<file path="src/rtl/stream_mux_rr_pkg.sv">
// stream_mux_pkg: mode encodings and counter width shared by the stream_mux_rr slice.
package stream_mux_pkg;
  localparam logic MODE_FIXED = 1'b0;
  localparam logic MODE_RR = 1'b1;
  localparam int XFER_CNT_W = 16;
endpackage

</file>
<file path="src/rtl/stream_mux_rr_if.sv">
// stream_mux_rr_if: N-channel input streams, select controls and the registered output stream.
interface stream_mux_rr_if #(
  parameter int NUM_CH = 16,
  parameter int WIDTH = 8
);
  localparam int SEL_W = $clog2(NUM_CH);
  logic mode;
  logic [SEL_W-1:0] sel;
  logic [NUM_CH*WIDTH-1:0] in_data;
  logic [NUM_CH-1:0] in_valid;
  logic [NUM_CH-1:0] in_ready;
  logic [WIDTH-1:0] out_data;
  logic [SEL_W-1:0] out_ch;
  logic out_valid;
  logic out_ready;
  modport master (
    output mode, sel, in_data, in_valid, out_ready,
    input in_ready, out_data, out_ch, out_valid
  );
  modport slave (
    input mode, sel, in_data, in_valid, out_ready,
    output in_ready, out_data, out_ch, out_valid
  );
endinterface

</file>
<file path="src/rtl/stream_mux_rr_pick.sv">
// rr_pick: combinational rotate-priority search starting at ptr+1, ptr itself searched last.
module rr_pick #(
  parameter int NUM_CH = 16,
  localparam int SEL_W = $clog2(NUM_CH)
) (
  input  logic [NUM_CH-1:0] req,
  input  logic [SEL_W-1:0]  ptr,
  output logic              gnt_valid,
  output logic [SEL_W-1:0]  gnt_idx
);
  always_comb begin
    gnt_valid = 1'b0;
    gnt_idx = '0;
    // walk from the farthest offset inward so the nearest requester wins
    for (int i = NUM_CH; i >= 1; i--) begin
      if (req[(int'(ptr) + i) % NUM_CH]) begin
        gnt_valid = 1'b1;
        gnt_idx = SEL_W'((int'(ptr) + i) % NUM_CH);
      end
    end
  end
endmodule

</file>
<file path="src/rtl/stream_mux_rr.sv">
// stream_mux_rr: registered N:1 valid/ready stream mux, fixed-select or round-robin.
// Optional transfer counter port xfer_cnt enabled by STREAM_MUX_XFER_COUNT_EN.
module stream_mux_rr
  import stream_mux_pkg::*;
#(
  parameter int NUM_CH = 16,
  parameter int WIDTH = 8
) (
  input logic clk,
  input logic reset,
`ifdef STREAM_MUX_XFER_COUNT_EN
  output logic [XFER_CNT_W-1:0] xfer_cnt,
`endif
  stream_mux_rr_if.slave bus
);
  localparam int SEL_W = $clog2(NUM_CH);
  logic [SEL_W-1:0] ptr, g, rr_idx, out_ch_q;
  logic [WIDTH-1:0] out_data_q;
  logic out_valid_q, rr_valid, fix_ok, grant, load_en, xfer;
  rr_pick #(.NUM_CH(NUM_CH)) u_pick (
    .req(bus.in_valid),
    .ptr(ptr),
    .gnt_valid(rr_valid),
    .gnt_idx(rr_idx)
  );
  always_comb begin
    load_en = !out_valid_q || bus.out_ready;
    fix_ok = (int'(bus.sel) < NUM_CH) && bus.in_valid[bus.sel];
    grant = (bus.mode == MODE_RR) ? rr_valid : fix_ok;
    g = (bus.mode == MODE_RR) ? rr_idx : bus.sel;
    bus.in_ready = (!reset && load_en && grant) ? NUM_CH'(1) << g : '0;
    xfer = |bus.in_ready;
    bus.out_data = out_data_q;
    bus.out_ch = out_ch_q;
    bus.out_valid = out_valid_q;
  end
  always_ff @(posedge clk) begin
    if (reset) begin
      out_valid_q <= 1'b0;
      out_data_q <= '0;
      out_ch_q <= '0;
      ptr <= SEL_W'(NUM_CH - 1);
    end else if (xfer) begin
      out_valid_q <= 1'b1;
      out_data_q <= bus.in_data[g*WIDTH +: WIDTH];
      out_ch_q <= g;
      ptr <= g;
    end else if (bus.out_ready) begin
      out_valid_q <= 1'b0;
    end
  end
`ifdef STREAM_MUX_XFER_COUNT_EN
  always_ff @(posedge clk)
    xfer_cnt <= reset ? '0 : xfer_cnt + XFER_CNT_W'(xfer);
`endif
endmodule

</file>
<file path="src/flat_wrapper.sv">
// flat-port wrapper written by rule: the top's interface ports become plain ports
module stream_mux_rr_flat import stream_mux_pkg::*;
#(
  parameter int NUM_CH = 16,
  parameter int WIDTH = 8
)
  (clk, reset, bus_mode, bus_sel, bus_in_data, bus_in_valid, bus_out_ready, bus_in_ready, bus_out_data, bus_out_ch, bus_out_valid);
  stream_mux_rr_if #(.NUM_CH(NUM_CH), .WIDTH(WIDTH)) bus_i ();
  input logic clk;
  input logic reset;
  input wire logic [$bits(bus_i.mode)-1:0] bus_mode;
  input wire logic [$bits(bus_i.sel)-1:0] bus_sel;
  input wire logic [$bits(bus_i.in_data)-1:0] bus_in_data;
  input wire logic [$bits(bus_i.in_valid)-1:0] bus_in_valid;
  input wire logic [$bits(bus_i.out_ready)-1:0] bus_out_ready;
  output wire logic [$bits(bus_i.in_ready)-1:0] bus_in_ready;
  output wire logic [$bits(bus_i.out_data)-1:0] bus_out_data;
  output wire logic [$bits(bus_i.out_ch)-1:0] bus_out_ch;
  output wire logic [$bits(bus_i.out_valid)-1:0] bus_out_valid;
  assign bus_i.mode = bus_mode;
  assign bus_i.sel = bus_sel;
  assign bus_i.in_data = bus_in_data;
  assign bus_i.in_valid = bus_in_valid;
  assign bus_i.out_ready = bus_out_ready;
  assign bus_in_ready = bus_i.in_ready;
  assign bus_out_data = bus_i.out_data;
  assign bus_out_ch = bus_i.out_ch;
  assign bus_out_valid = bus_i.out_valid;
  stream_mux_rr #(.NUM_CH(NUM_CH), .WIDTH(WIDTH)) u_core (.clk(clk), .reset(reset), .bus(bus_i));
endmodule
</file>
<file path="config.mk">
export PLATFORM = ihp-sg13g2
export DESIGN_NAME = stream_mux_rr_flat
export DESIGN_NICKNAME = d
export VERILOG_FILES = /design/src/rtl/stream_mux_rr_pkg.sv /design/src/rtl/stream_mux_rr_if.sv /design/src/rtl/stream_mux_rr_pick.sv /design/src/rtl/stream_mux_rr.sv /design/src/flat_wrapper.sv
export SDC_FILE = /design/constraint.sdc
export NUM_CORES = 1
export LEC_CHECK = 0
export BUFFER_PORTS_ARGS = -buffer_cell sg13g2_buf_4
export CORE_UTILIZATION = 61
export CTS_BUF_LIST = sg13g2_buf_16
export CTS_CLUSTER_SIZE = 6
export DETAILED_ROUTE_END_ITERATION = 10
export GPL_ROUTABILITY_DRIVEN = 0
export HOLD_SLACK_MARGIN = 0.12
export PLACE_DENSITY_LB_ADDON = 0.3
export SYNTH_ARGS = -nofsm -noshare
export SYNTH_HDL_FRONTEND = slang
export SYNTH_SLANG_ARGS = --single-unit
</file>
<file path="constraint.sdc">
create_clock -name clk -period 7.27 [get_ports clk]
set_input_delay 2.181 -clock clk [delete_from_list [all_inputs] [get_ports clk]]
set_output_delay 2.181 -clock clk [all_outputs]
set_load 0.005 [all_outputs]
</file>
* Word-level counts from Yosys, hierarchy flattened *
Cells that the tools add are included.

storage, ports and cells
  bits in registers = 17
  input port bits = 152
  output and inout port bits = 29
  logic and storage cells = 165

cells by class
  $add $sub $neg = 16
  magnitude comparators = 17
  shift-type cells = 2
  multiplexer cells = 87
  bitwise logic cells = 16
  reductions and logical operators = 23

operator list
  kind                                                 count
  indexed part select 128 x 8 -> 8 bit                 1
  < comparator 5 x 6 -> 1 bit (second input constant)  16
  binary-select mux 1 bit (select 4 bit)               17
  two-way mux 4 bit                                    17
  OR reduction 4 bit                                   16
  two-way mux 1 bit                                    52
  adder 4 bit (second input constant)                  8
  adder 4 x 3 -> 4 bit (second input constant)         4
  bitwise AND 1 bit (first input constant)             16
  two-way mux 16 bit                                   1
  OR reduction 16 bit                                  1
  << shifter 1 x 4 -> 16 bit (first input constant)    1
  adder 4 x 1 -> 4 bit (second input constant)         2
  adder 4 x 2 -> 4 bit (second input constant)         2
  < comparator 4 x 5 -> 1 bit (second input constant)  1
  logical AND 1 bit                                    2
  logical NOT 1 bit                                    2
  nonzero test 2 bit                                   1
  logical OR 1 bit                                     1

* Depth between registers and ports, before layout *
Gate-level depths: netlist of the first run.

  depth in word-level cells = 27
  gate-level depth with buffers = 20
  gate-level depth less buffers = 12

* By module *
From an unflattened synthesis of the first run, not the netlist that was laid out.

unflattened totals
  cell total of the unflattened synthesis = 651
  area total of the unflattened synthesis = 8,814.4 µm²

by module, submodules not included
  module         times used  cells each  area each (µm²)  sequential area each (µm²)
  stream_mux_rr  1           355         4,525.6          832.8
  rr_pick        1           296         4,288.7          0.0

* Worst setup path before layout of the first run *
No wires, ideal clock.

  kind = input to output
  from = input port bus_in_valid[9]
  to = output port bus_in_ready[0]
  arrival time = 4.008 ns
  data required time = 5.089 ns
  path slack = 1.081 ns
  stages = 15
  path buffers = 4
  path through = buf_2 -> mux2_1 -> mux2_1 -> a221oi_1 -> mux2_1 -> buf_8 -> mux2_1 -> nand3_1 -> a21o_1 -> a221oi_1 -> or2_1 -> buf_8 -> buf_4 -> nand2_1 -> nor2_1

on the way
  longest elaborated chain between the ends = 22
  elaborated cells on any way between the ends = 87
  classes of those cells = 1 x shift; 85 x mux; 1 x reduce/logical

ends and longest elaborated chain
  item                                                                         line                                      source
  from (decl)                                                                  flat_wrapper.sv:14                        input wire logic [$bits(bus_i.in_valid)-1:0] bus_in_valid;
  binary-select mux 1 bit (select 4 bit)                                       stream_mux_rr_pick.sv:16                  if (req[(int'(ptr) + i) % NUM_CH]) begin
  two-way mux 1 bit (implied by the code) (2 in a row)                         stream_mux_rr_pick.sv:16
  two-way mux 4 bit / two-way mux 1 bit (equally long branches) (16 in a row)  stream_mux_rr_pick.sv:16
  two-way mux 4 bit / two-way mux 1 bit (equally long branches)                stream_mux_rr.sv:30, stream_mux_rr.sv:29
  << shifter 1 x 4 -> 16 bit / logical AND 1 bit (equally long branches)       stream_mux_rr.sv:31                       bus.in_ready = (!reset && load_en && grant) ? NUM_CH'(1) << g : '0;
  two-way mux 16 bit *                                                         stream_mux_rr.sv:31
  to (decl)                                                                    flat_wrapper.sv:16                        output wire logic [$bits(bus_i.in_ready)-1:0] bus_in_ready;

Every way passes the cells marked *; elsewhere a longest branch is shown, timed or not. The select of a mux whose other input is x is not followed.

* Worst setup path after layout of the first run *
  from = input port bus_in_valid[10]
  to = output port bus_in_ready[13]

Same word-level chain as after synthesis.

==> impl_metrics.env, run 1 <==
export IMPL_status="completed"
export IMPL_drv_fanout=0
export IMPL_viasPerCell=7.33
export IMPL_cp_max_fo=8
export IMPL_tap_cells=0
export IMPL_netlist_area_um2=9450
export IMPL_cp_depth=14
export IMPL_max_freq_mhz=147
export IMPL_cp_top_family="compound AO/OA/AOI/OAI gates"
export IMPL_root_buffer="buf_16"
export IMPL_syn_avg_cell_area_um2=14.4
export IMPL_period_needed_ns=6.82
export IMPL_cts_sinks=17
export IMPL_num_antenna_cells=0
export IMPL_grt_total_usage_pct=15.0
export IMPL_slew_violations=0
export IMPL_worst_slew_pin_slew_ns=0.396
export IMPL_fin_nets=985
export IMPL_peakVddDrop_mv=1.99
export IMPL_path_buf_inv=3
export IMPL_routedWlPerCell_um=34.9
export IMPL_placed_cell_area_um2=11500
export IMPL_cp_slowest_cell="a221oi_1"
export IMPL_grt_setup_unrepaired="no"
export IMPL_ys_types=38
export IMPL_synth_top_cells_by_count="mux2_1, mux4_1, nand2_1"
export IMPL_worstHoldPathType="flop to flop"
export IMPL_core_um2=15000
export IMPL_fin_worst_skew_ns=0.00107
export IMPL_crit_arrival_ns=4.63
export IMPL_synth_cells=655
export IMPL_antenna_found_initial=0
export IMPL_cts_buffers_inserted=5
export IMPL_grt_start_max_net_pins=9
export IMPL_synth_area_leaders="mux4_1, mux2_1, dfrbpq_1, a221oi_1, nand2_1"
export IMPL_num_vias=6115
export IMPL_drt_wl_total_um=29100
export IMPL_yosysTopAreaCell="mux4_1"
export IMPL_finalSetupTns_ns=0
export IMPL_wl_metal2_um=12800
export IMPL_grt_pass1_wl_um=43600
export IMPL_instances_no_fill=834
export IMPL_metal3_length_um=13600
export IMPL_cp_slowest_stage_delay_ns=0.31
export IMPL_yosysWarnings=1
export IMPL_numPortBuffers=180
export IMPL_drc=0
export IMPL_layout_drive_gt1_share_pct=23.3
export IMPL_dp_cells=826
export IMPL_synth_flop_cell="dfrbpq_1"
export IMPL_syn2layout_area_growth_pct=24.7
export IMPL_post_cts_repair_setup_buffers=0
export IMPL_metal4_length_um=2680
export IMPL_path_class="input port to output port"
export IMPL_drt_pass1_iterations=5
export IMPL_cts_hold_fix_buffers=0
export IMPL_grt_pass1_vias=5977
export IMPL_crit_required_ns=5.09
export IMPL_postRouteAntennaNets=0
export IMPL_cts_resized=0
export IMPL_clk_path_buf_depth=2
export IMPL_final_area_um2=11800
export IMPL_die_width_um=159
export IMPL_die_area_um2=25400
export IMPL_rows=32
export IMPL_clock_latency_ns=0.13
export IMPL_finalHoldViolCount=0
export IMPL_synth_seq_cells=17
export IMPL_crit_chain="buf_4 > buf_1 > mux2_1 > mux2_1 > a221oi_1 > mux2_1 > nand2_1 > a221oi_1 > o21ai_1 > a221oi_1 > nand2b_2 > nand2b_1 > nor3_1 > buf_4"
export IMPL_dp_hpwl_um=25000
export IMPL_clk_pin_slew_worst_paths_ns=0.02
export IMPL_yosysMostFrequentCell="mux2_1"
export IMPL_synth_seq_area_share_pct=8.82
export IMPL_io_pins=181
export IMPL_drt_iter0_drc=717
export IMPL_end_kind="output port"
export IMPL_critPathLaunchType="input port"
export IMPL_die_h_um=159
export IMPL_overflow=0
export IMPL_setup_viol=0
export IMPL_total_leakage_power_nw=316
export IMPL_start_util_pct=63.1
export IMPL_h_tree_depth=2
export IMPL_cts_tree="done"
export IMPL_powerDensity_nw_per_um2=99.3
export IMPL_yosysTopAreaCellShare_pct=23.4
export IMPL_reg2reg_depth=17
export IMPL_slew_limit_headroom_pct=84.2
export IMPL_period_share_pct=93.7
export IMPL_cap_violations=0
export IMPL_min_path_cells=2
## cell usage in the layout (no fill, tap or decap), types with 2 or more instances in the layout
master    netlist  final
nand2b_1       26     26
a21o_1          9      9
inv_1          36     39
buf_1          24     58
mux2_1         79     79
or2_1          12     12
or4_1           3      3
and3_1          7      7
nor2_1         44     44
xnor2_1        13     13
buf_16          3      5
buf_4          13    180
nand4_1         9      9
nor3_2          2      2
a22oi_1        22     22
nor3_1         14     14
nor4_1          7      7
nand2_1        51     51
a21oi_1        39     39
dfrbpq_1       17     17
tiehi           1     17
and2_1         19     19
nor2b_1        15     15
nand3_1        22     22
o21ai_1        25     25
or3_1           6      6
nand3b_1        2      2
a221oi_1       26     26
mux4_1         58     58
## path summary, 6_finish.rpt
path,from,endpoint,slack (ns)
worst max-delay path,bus_in_valid[10],bus_in_ready[13],0.45
worst min-delay path,u_core.bus.out_data[5],u_core.bus.out_data[5],0.31
worst max register to register,u_core.ptr[2],u_core.bus.out_data[5],3.19
worst min register to register,u_core.bus.out_data[5],u_core.bus.out_data[5],0.31
## cell type report
type | instances | area [µm²]
fill | 568 | 3200
multi-input combinational | 516 | 7330
sequential | 17 | 833
clock buffer | 5 | 227
clock inverter | 3 | 16.3
inverter | 37 | 203
timing repair buffer | 239 | 3040
tie | 17 | 123
## cell families (layout without fill, tap and decap cells)
group                     Yosys count  after routing  synth area share [%]
and+or+nand+nor                   244            244                  23.0
muxes                             137            137                  38.6
AOI/OAI and AO/OA                 122            122                  14.0
buffers and inverters             121            284                  13.5
DFF                                17             17                  8.82
xor gates and xnor gates           13             13                  2.00
other                               1             17                0.0768
## layer usage
metal | part of all wire (%) | GRT usage [%]
Metal2 | 44 | 37.0
Metal3 | 47 | 23.5
Metal4 | 9.2 | 1.12
Metal5 | 0.11 | 0
## power by group
part / internal, W / total, W / switching, W
clock: 0.000101 / 0.000135 / 0.0000342
combinational: 0.000441 / 0.000865 / 0.000424
sequential: 0.000157 / 0.000169 / 0.0000119
## registers in the layout (all words and copies together) (netlist names)
name / count
u_core.ptr: 4
u_core.bus.out_data: 8
u_core.bus.out_ch: 4
u_core.bus.out_valid: 1
## stage by stage
| stage | total power [W] | worst slack (ns) | utilization [%] | hold slack [ns] |
|---|---|---|---|---|
| 4_1_cts | 0.00115 | 0.527 | 78.6 | 0.307 |
| 6_report | 0.00117 | 0.455 | 78.6 | 0.305 |
| 3_5_place_dp | 0.00101 | 0.531 | 77.0 | 0.301 |
| 2_1_floorplan | 0.000857 | 1.08 | - | 0.285 |
| 5_1_grt | 0.00123 | 0.285 | 78.6 | 0.327 |
| 3_3_place_gp | 0.000983 | 0.674 | 77.0 | 0.294 |
## worst reg2reg max path, delay by kind of cell (launching register included)
| kind | cells | stage delay [ns] |
|---|---|---|
| AOI/OAI and AO/OA | 3 | 0.55 |
| buffers and inverters | 5 | 1.33 |
| DFF | 1 | 0.26 |
| muxes | 5 | 1.03 |
| and+or+nand+nor | 4 | 0.78 |
No activity file was read; power rests on OpenSTA's default activity.
==> run 2: changes to the inputs <==
Settings changed: CORE_UTILIZATION 61 to 57.
Clock period 7.27 ns to 7 ns, I/O delays scaled along.
==> impl_metrics.env, run 2 (synthesized netlist as in run 1, its figures left out) <==
export IMPL_status="completed"
export IMPL_drc=0
export IMPL_cts_hold_fix_buffers=0
export IMPL_multi_input_area_um2=7330
export IMPL_start_util_pct=59.1
export IMPL_critPathLaunchType="input port"
export IMPL_syn2layout_area_growth_pct=24.6
export IMPL_max_freq_mhz=151
export IMPL_numPortBuffers=180
export IMPL_cp_slowest_cell="a221oi_1"
export IMPL_min_path_cells=2
export IMPL_root_buffer="buf_16"
export IMPL_crit_required_ns=4.90
export IMPL_antenna_found_initial=0
export IMPL_clock_latency_ns=0.13
export IMPL_overflow=0
export IMPL_total_leakage_power_nw=363
export IMPL_wl_metal2_um=15100
export IMPL_core_um2=16000
export IMPL_post_cts_repair_setup_buffers=0
export IMPL_layout_common_cells="buf_4, mux2_1, buf_1, mux4_1, nand2_1"
export IMPL_largest_reg_flops=8
export IMPL_end_kind="output port"
export IMPL_rows=33
export IMPL_placed_cell_area_um2=11500
export IMPL_worstHoldPathType="flop to flop"
export IMPL_grt_pass1_wl_um=44000
export IMPL_cap_violations=0
export IMPL_holdPathEnd="u_core.bus.out_ch[0]"
export IMPL_cp_max_fo=8
export IMPL_layout_drive_gt1_share_pct=23.1
export IMPL_cts_tree="done"
export IMPL_worst_slew_pin_slew_ns=0.472
export IMPL_die_width_um=164
export IMPL_fin_nets=985
export IMPL_die_area_um2=26800
export IMPL_metal3_length_um=12800
export IMPL_r2r_end="u_core.bus.out_data[2]"
export IMPL_regArea_um2=833
export IMPL_clk_path_buf_depth=2
export IMPL_final_area_um2=11800
export IMPL_period_share_pct=94.8
export IMPL_crit_arrival_ns=4.54
export IMPL_finalHoldViolCount=0
export IMPL_metal4_length_um=2180
export IMPL_setup_viol=0
export IMPL_period_needed_ns=6.64
export IMPL_hp_start="u_core.bus.out_ch[0]"
export IMPL_reg2reg_depth=17
export IMPL_routedWlPerCell_um=36.2
export IMPL_drt_iter0_drc=654
export IMPL_cp_slowest_stage_delay_ns=0.29
export IMPL_cts_buffers_inserted=5
export IMPL_postRouteAntennaNets=0
export IMPL_peakVddDrop_mv=1.91
export IMPL_r2r_start="u_core.ptr[1]"
export IMPL_viasPerCell=7.31
export IMPL_cp_top_family="simple AND/OR/NAND/NOR gates"
export IMPL_cts_sinks=17
export IMPL_num_antenna_cells=0
export IMPL_crit_chain="buf_4 > buf_1 > mux4_1 > mux2_1 > mux2_1 > buf_1 > nor2_1 > a221oi_1 > a221oi_1 > o21ai_1 > a221oi_1 > nand2b_2 > nand2b_1 > nor3_1 > buf_4"
export IMPL_grt_pass1_vias=5898
export IMPL_layout_cells_most_common="buf_4"
export IMPL_slew_limit_headroom_pct=81.2
export IMPL_drt_wl_total_um=30200
export IMPL_r2r_slack_ns=2.73
export IMPL_fill_cells=734
export IMPL_dp_hpwl_um=25600
export IMPL_grt_setup_unrepaired="no"
export IMPL_drv_fanout=0
export IMPL_num_vias=6099
export IMPL_path_class="input port to output port"
export IMPL_path_buf_inv=4
export IMPL_io_pins=181
export IMPL_grt_total_usage_pct=14.7
export IMPL_grt_start_max_net_pins=9
export IMPL_h_tree_depth=2
export IMPL_finalPower_w=0.00122
export IMPL_cpMostUsedCell="a221oi_1"
export IMPL_cts_resized=0
export IMPL_tap_cells=0
export IMPL_slew_violations=0
export IMPL_clk_pin_slew_worst_paths_ns=0.02
export IMPL_finalSetupTns_ns=0
export IMPL_die_h_um=164
export IMPL_fin_worst_skew_ns=0.000915
export IMPL_drt_pass1_iterations=5
export IMPL_powerDensity_nw_per_um2=104
==> run 2: cell types whose count changed in the layout (fill, tap and decap cells not counted) <==
cell | before | now
buf_1 | 58 | 59
buf_2 | 1 | 0
==> run 2: layout make-up <==
cell class,count,area share (%)
Tie cell,17,1.05
Multi-Input combinational cell,516,62.3
Timing Repair Buffer,239,25.8
Clock buffer,5,1.93
Inverter,37,1.73
Sequential cell,17,7.07
Clock inverter,3,0.139
==> run 2: layer usage <==
layer	up-vias	track usage, %	share of wire [%]
Metal2	2885	37.4	50
Metal1	2818	-	-
Metal5	-	0	0.34
Metal3	385	22.4	42
Metal4	11	0.753	7.2
==> run 2: where the power goes <==
part | internal [W] | total (W) | switching (W)
clock network | 0.000105 | 0.000144 | 0.0000391
logic | 0.000458 | 0.000902 | 0.000444
registers | 0.000163 | 0.000175 | 0.0000119
==> run 2: how the worst max path moves through the flow <==
stage | startpoint | endpoint | slack, ns | cells after the start
after detailed placement | bus_in_valid[11] | bus_in_ready[13] | 0.43 | 15
after global placement | bus_in_valid[11] | bus_in_ready[13] | 0.55 | 15
after global routing | bus_in_valid[10] | bus_in_ready[13] | 0.08 | 15
after floorplan | bus_in_valid[9] | bus_in_ready[0] | 0.97 | 15
final | bus_in_valid[10] | bus_in_ready[13] | 0.36 | 15
after CTS | bus_in_valid[11] | bus_in_ready[13] | 0.41 | 15
==> run 2: worst min-delay path, stage by stage (launching register included) <==
cell and delay, ns:
dfrbpq_1 0.17, nand2_1 0.04, a21oi_1 0.05
==> run 2: stage by stage <==
step                      hold WS, ns  instances  util, %  worst slack [ns]
final                           0.299        834     73.7             0.364
after global routing            0.320        834     73.7            0.0768
after CTS                       0.301        834     73.7             0.413
after detailed placement        0.294        826     72.1             0.433
after global placement          0.292        826     72.1             0.545
after floorplan                 0.285        671        -             0.973
==> run 3: changes to the inputs <==
Settings changed: RECOVER_POWER set to 50.
==> impl_metrics.env, run 3 (synthesized netlist as in run 1, its figures left out) <==
export IMPL_drv_fanout=0
export IMPL_period_share_pct=95.2
export IMPL_numPortBuffers=180
export IMPL_overflow=0
export IMPL_clk_path_buf_depth=2
export IMPL_path_buf_inv=4
export IMPL_worst_slew_pin_slew_ns=0.479
export IMPL_post_cts_repair_setup_buffers=0
export IMPL_post_route_util_pct=73.5
export IMPL_num_vias=6166
export IMPL_wl_metal2_um=14800
export IMPL_slew_violations=0
export IMPL_io_pins=181
export IMPL_metal3_length_um=12700
export IMPL_fill_cells=738
export IMPL_h_tree_depth=2
export IMPL_cts_tree="done"
export IMPL_antenna_found_initial=0
export IMPL_powerDensity_nw_per_um2=103
export IMPL_cp_max_fo=8
export IMPL_largest_reg_flops=8
export IMPL_grt_total_usage_pct=14.7
export IMPL_finalPower_w=0.00121
export IMPL_cts_sinks=17
export IMPL_worstHoldPathType="flop to flop"
export IMPL_start_util_pct=59.1
export IMPL_core_um2=16000
export IMPL_slew_limit_headroom_pct=80.9
export IMPL_cap_violations=0
export IMPL_layout_cells_most_common="buf_4"
export IMPL_die_h_um=164
export IMPL_drc=0
export IMPL_root_buffer="buf_16"
export IMPL_path_class="input port to output port"
export IMPL_rows=33
export IMPL_die_area_um2=26800
export IMPL_grt_start_max_net_pins=9
export IMPL_routedWlPerCell_um=36.1
export IMPL_viasPerCell=7.39
export IMPL_postRouteAntennaNets=0
export IMPL_crit_chain="buf_1 > buf_1 > mux4_1 > mux2_1 > mux2_1 > buf_1 > nor2_1 > a221oi_1 > a221oi_1 > o21ai_1 > a221oi_1 > nand2b_2 > nand2b_1 > nor3_1 > buf_4"
export IMPL_crit_required_ns=4.90
export IMPL_clock_latency_ns=0.13
export IMPL_drt_pass1_iterations=5
export IMPL_grt_setup_unrepaired="no"
export IMPL_period_needed_ns=6.66
export IMPL_crit_arrival_ns=4.56
export IMPL_num_antenna_cells=0
export IMPL_setup_viol=0
export IMPL_end_kind="output port"
export IMPL_layout_common_cells="buf_4, mux2_1, buf_1, mux4_1, nand2_1"
export IMPL_grt_pass1_wl_um=44000
export IMPL_layout_drive_gt1_share_pct=21.5
export IMPL_grt_pass1_vias=5898
export IMPL_tap_cells=0
export IMPL_syn2layout_area_growth_pct=24.3
export IMPL_final_area_um2=11700
export IMPL_drt_wl_total_um=30100
export IMPL_fin_nets=985
export IMPL_finalSetupTns_ns=0
export IMPL_cts_hold_fix_buffers=0
export IMPL_max_freq_mhz=150
export IMPL_dp_hpwl_um=25600
export IMPL_critPathLaunchType="input port"
export IMPL_die_width_um=164
export IMPL_peakVddDrop_mv=1.92
export IMPL_cts_resized=0
export IMPL_fin_worst_skew_ns=0.00111
export IMPL_cts_buffers_inserted=5
export IMPL_drt_iter0_drc=626
export IMPL_finalHoldViolCount=0
export IMPL_total_leakage_power_nw=362
export IMPL_status="completed"
export IMPL_clk_pin_slew_worst_paths_ns=0.02
export IMPL_cp_slowest_stage_delay_ns=0.29
export IMPL_metal4_length_um=2430
export IMPL_cp_slowest_cell="a221oi_1"
export IMPL_cp_top_family="simple AND/OR/NAND/NOR gates"
export IMPL_placed_cell_area_um2=11500
-- run 3: tightest hold or removal path, cell delays in order (launching register included) --
cell and delay [ns]:
dfrbpq_1 0.17, nand2_1 0.03, a21oi_1 0.05
-- run 3: power by group --
| part | internal (W) | switching, W | total, W |
|---|---|---|---|
| Clock | 0.000105 | 0.0000392 | 0.000145 |
| Sequential | 0.000163 | 0.0000104 | 0.000173 |
| Combinational | 0.000452 | 0.000444 | 0.000896 |
-- run 3: area by class of cell --
| cell class | count | area [µm²] | area share (%) |
|---|---|---|---|
| multi-input combinational | 516 | 7330 | 62.4 |
| timing repair buffer | 239 | 3010 | 25.6 |
| sequential | 17 | 833 | 7.09 |
| clock buffer | 5 | 227 | 1.93 |
| inverter | 37 | 203 | 1.73 |
| tie | 17 | 123 | 1.05 |
| clock inverter | 3 | 16.3 | 0.139 |
-- run 3: final timing paths --
| path | start | to | slack [ns] | cells after the start |
|---|---|---|---|---|
| worst max-delay path | bus_in_valid[10] | bus_in_ready[13] | 0.34 | 15 |
| worst max register to register | u_core.ptr[1] | u_core.bus.out_data[2] | 2.71 | 17 |
| worst min register to register | u_core.bus.out_ch[0] | u_core.bus.out_ch[0] | 0.29 | 2 |
| worst min-delay path | u_core.bus.out_ch[0] | u_core.bus.out_ch[0] | 0.29 | 2 |
-- run 3: through the flow --
| stage | setup slack [ns] | cells | hold slack [ns] |
|---|---|---|---|
| final | 0.337 | 834 | 0.292 |
| after global routing | 0.0486 | 834 | 0.314 |
| after CTS | 0.413 | 834 | 0.301 |
| after detailed placement | 0.433 | 826 | 0.294 |
| after global placement | 0.545 | 826 | 0.292 |
| after floorplan | 0.973 | 671 | 0.285 |
-- run 3: routing by layer --
layer,up-vias,part of all wire [%],GRT usage [%]
Metal2,2897,49,37.4
Metal3,431,42,22.4
Metal1,2817,-,-
Metal4,21,8.1,0.753
Metal5,-,0.53,0
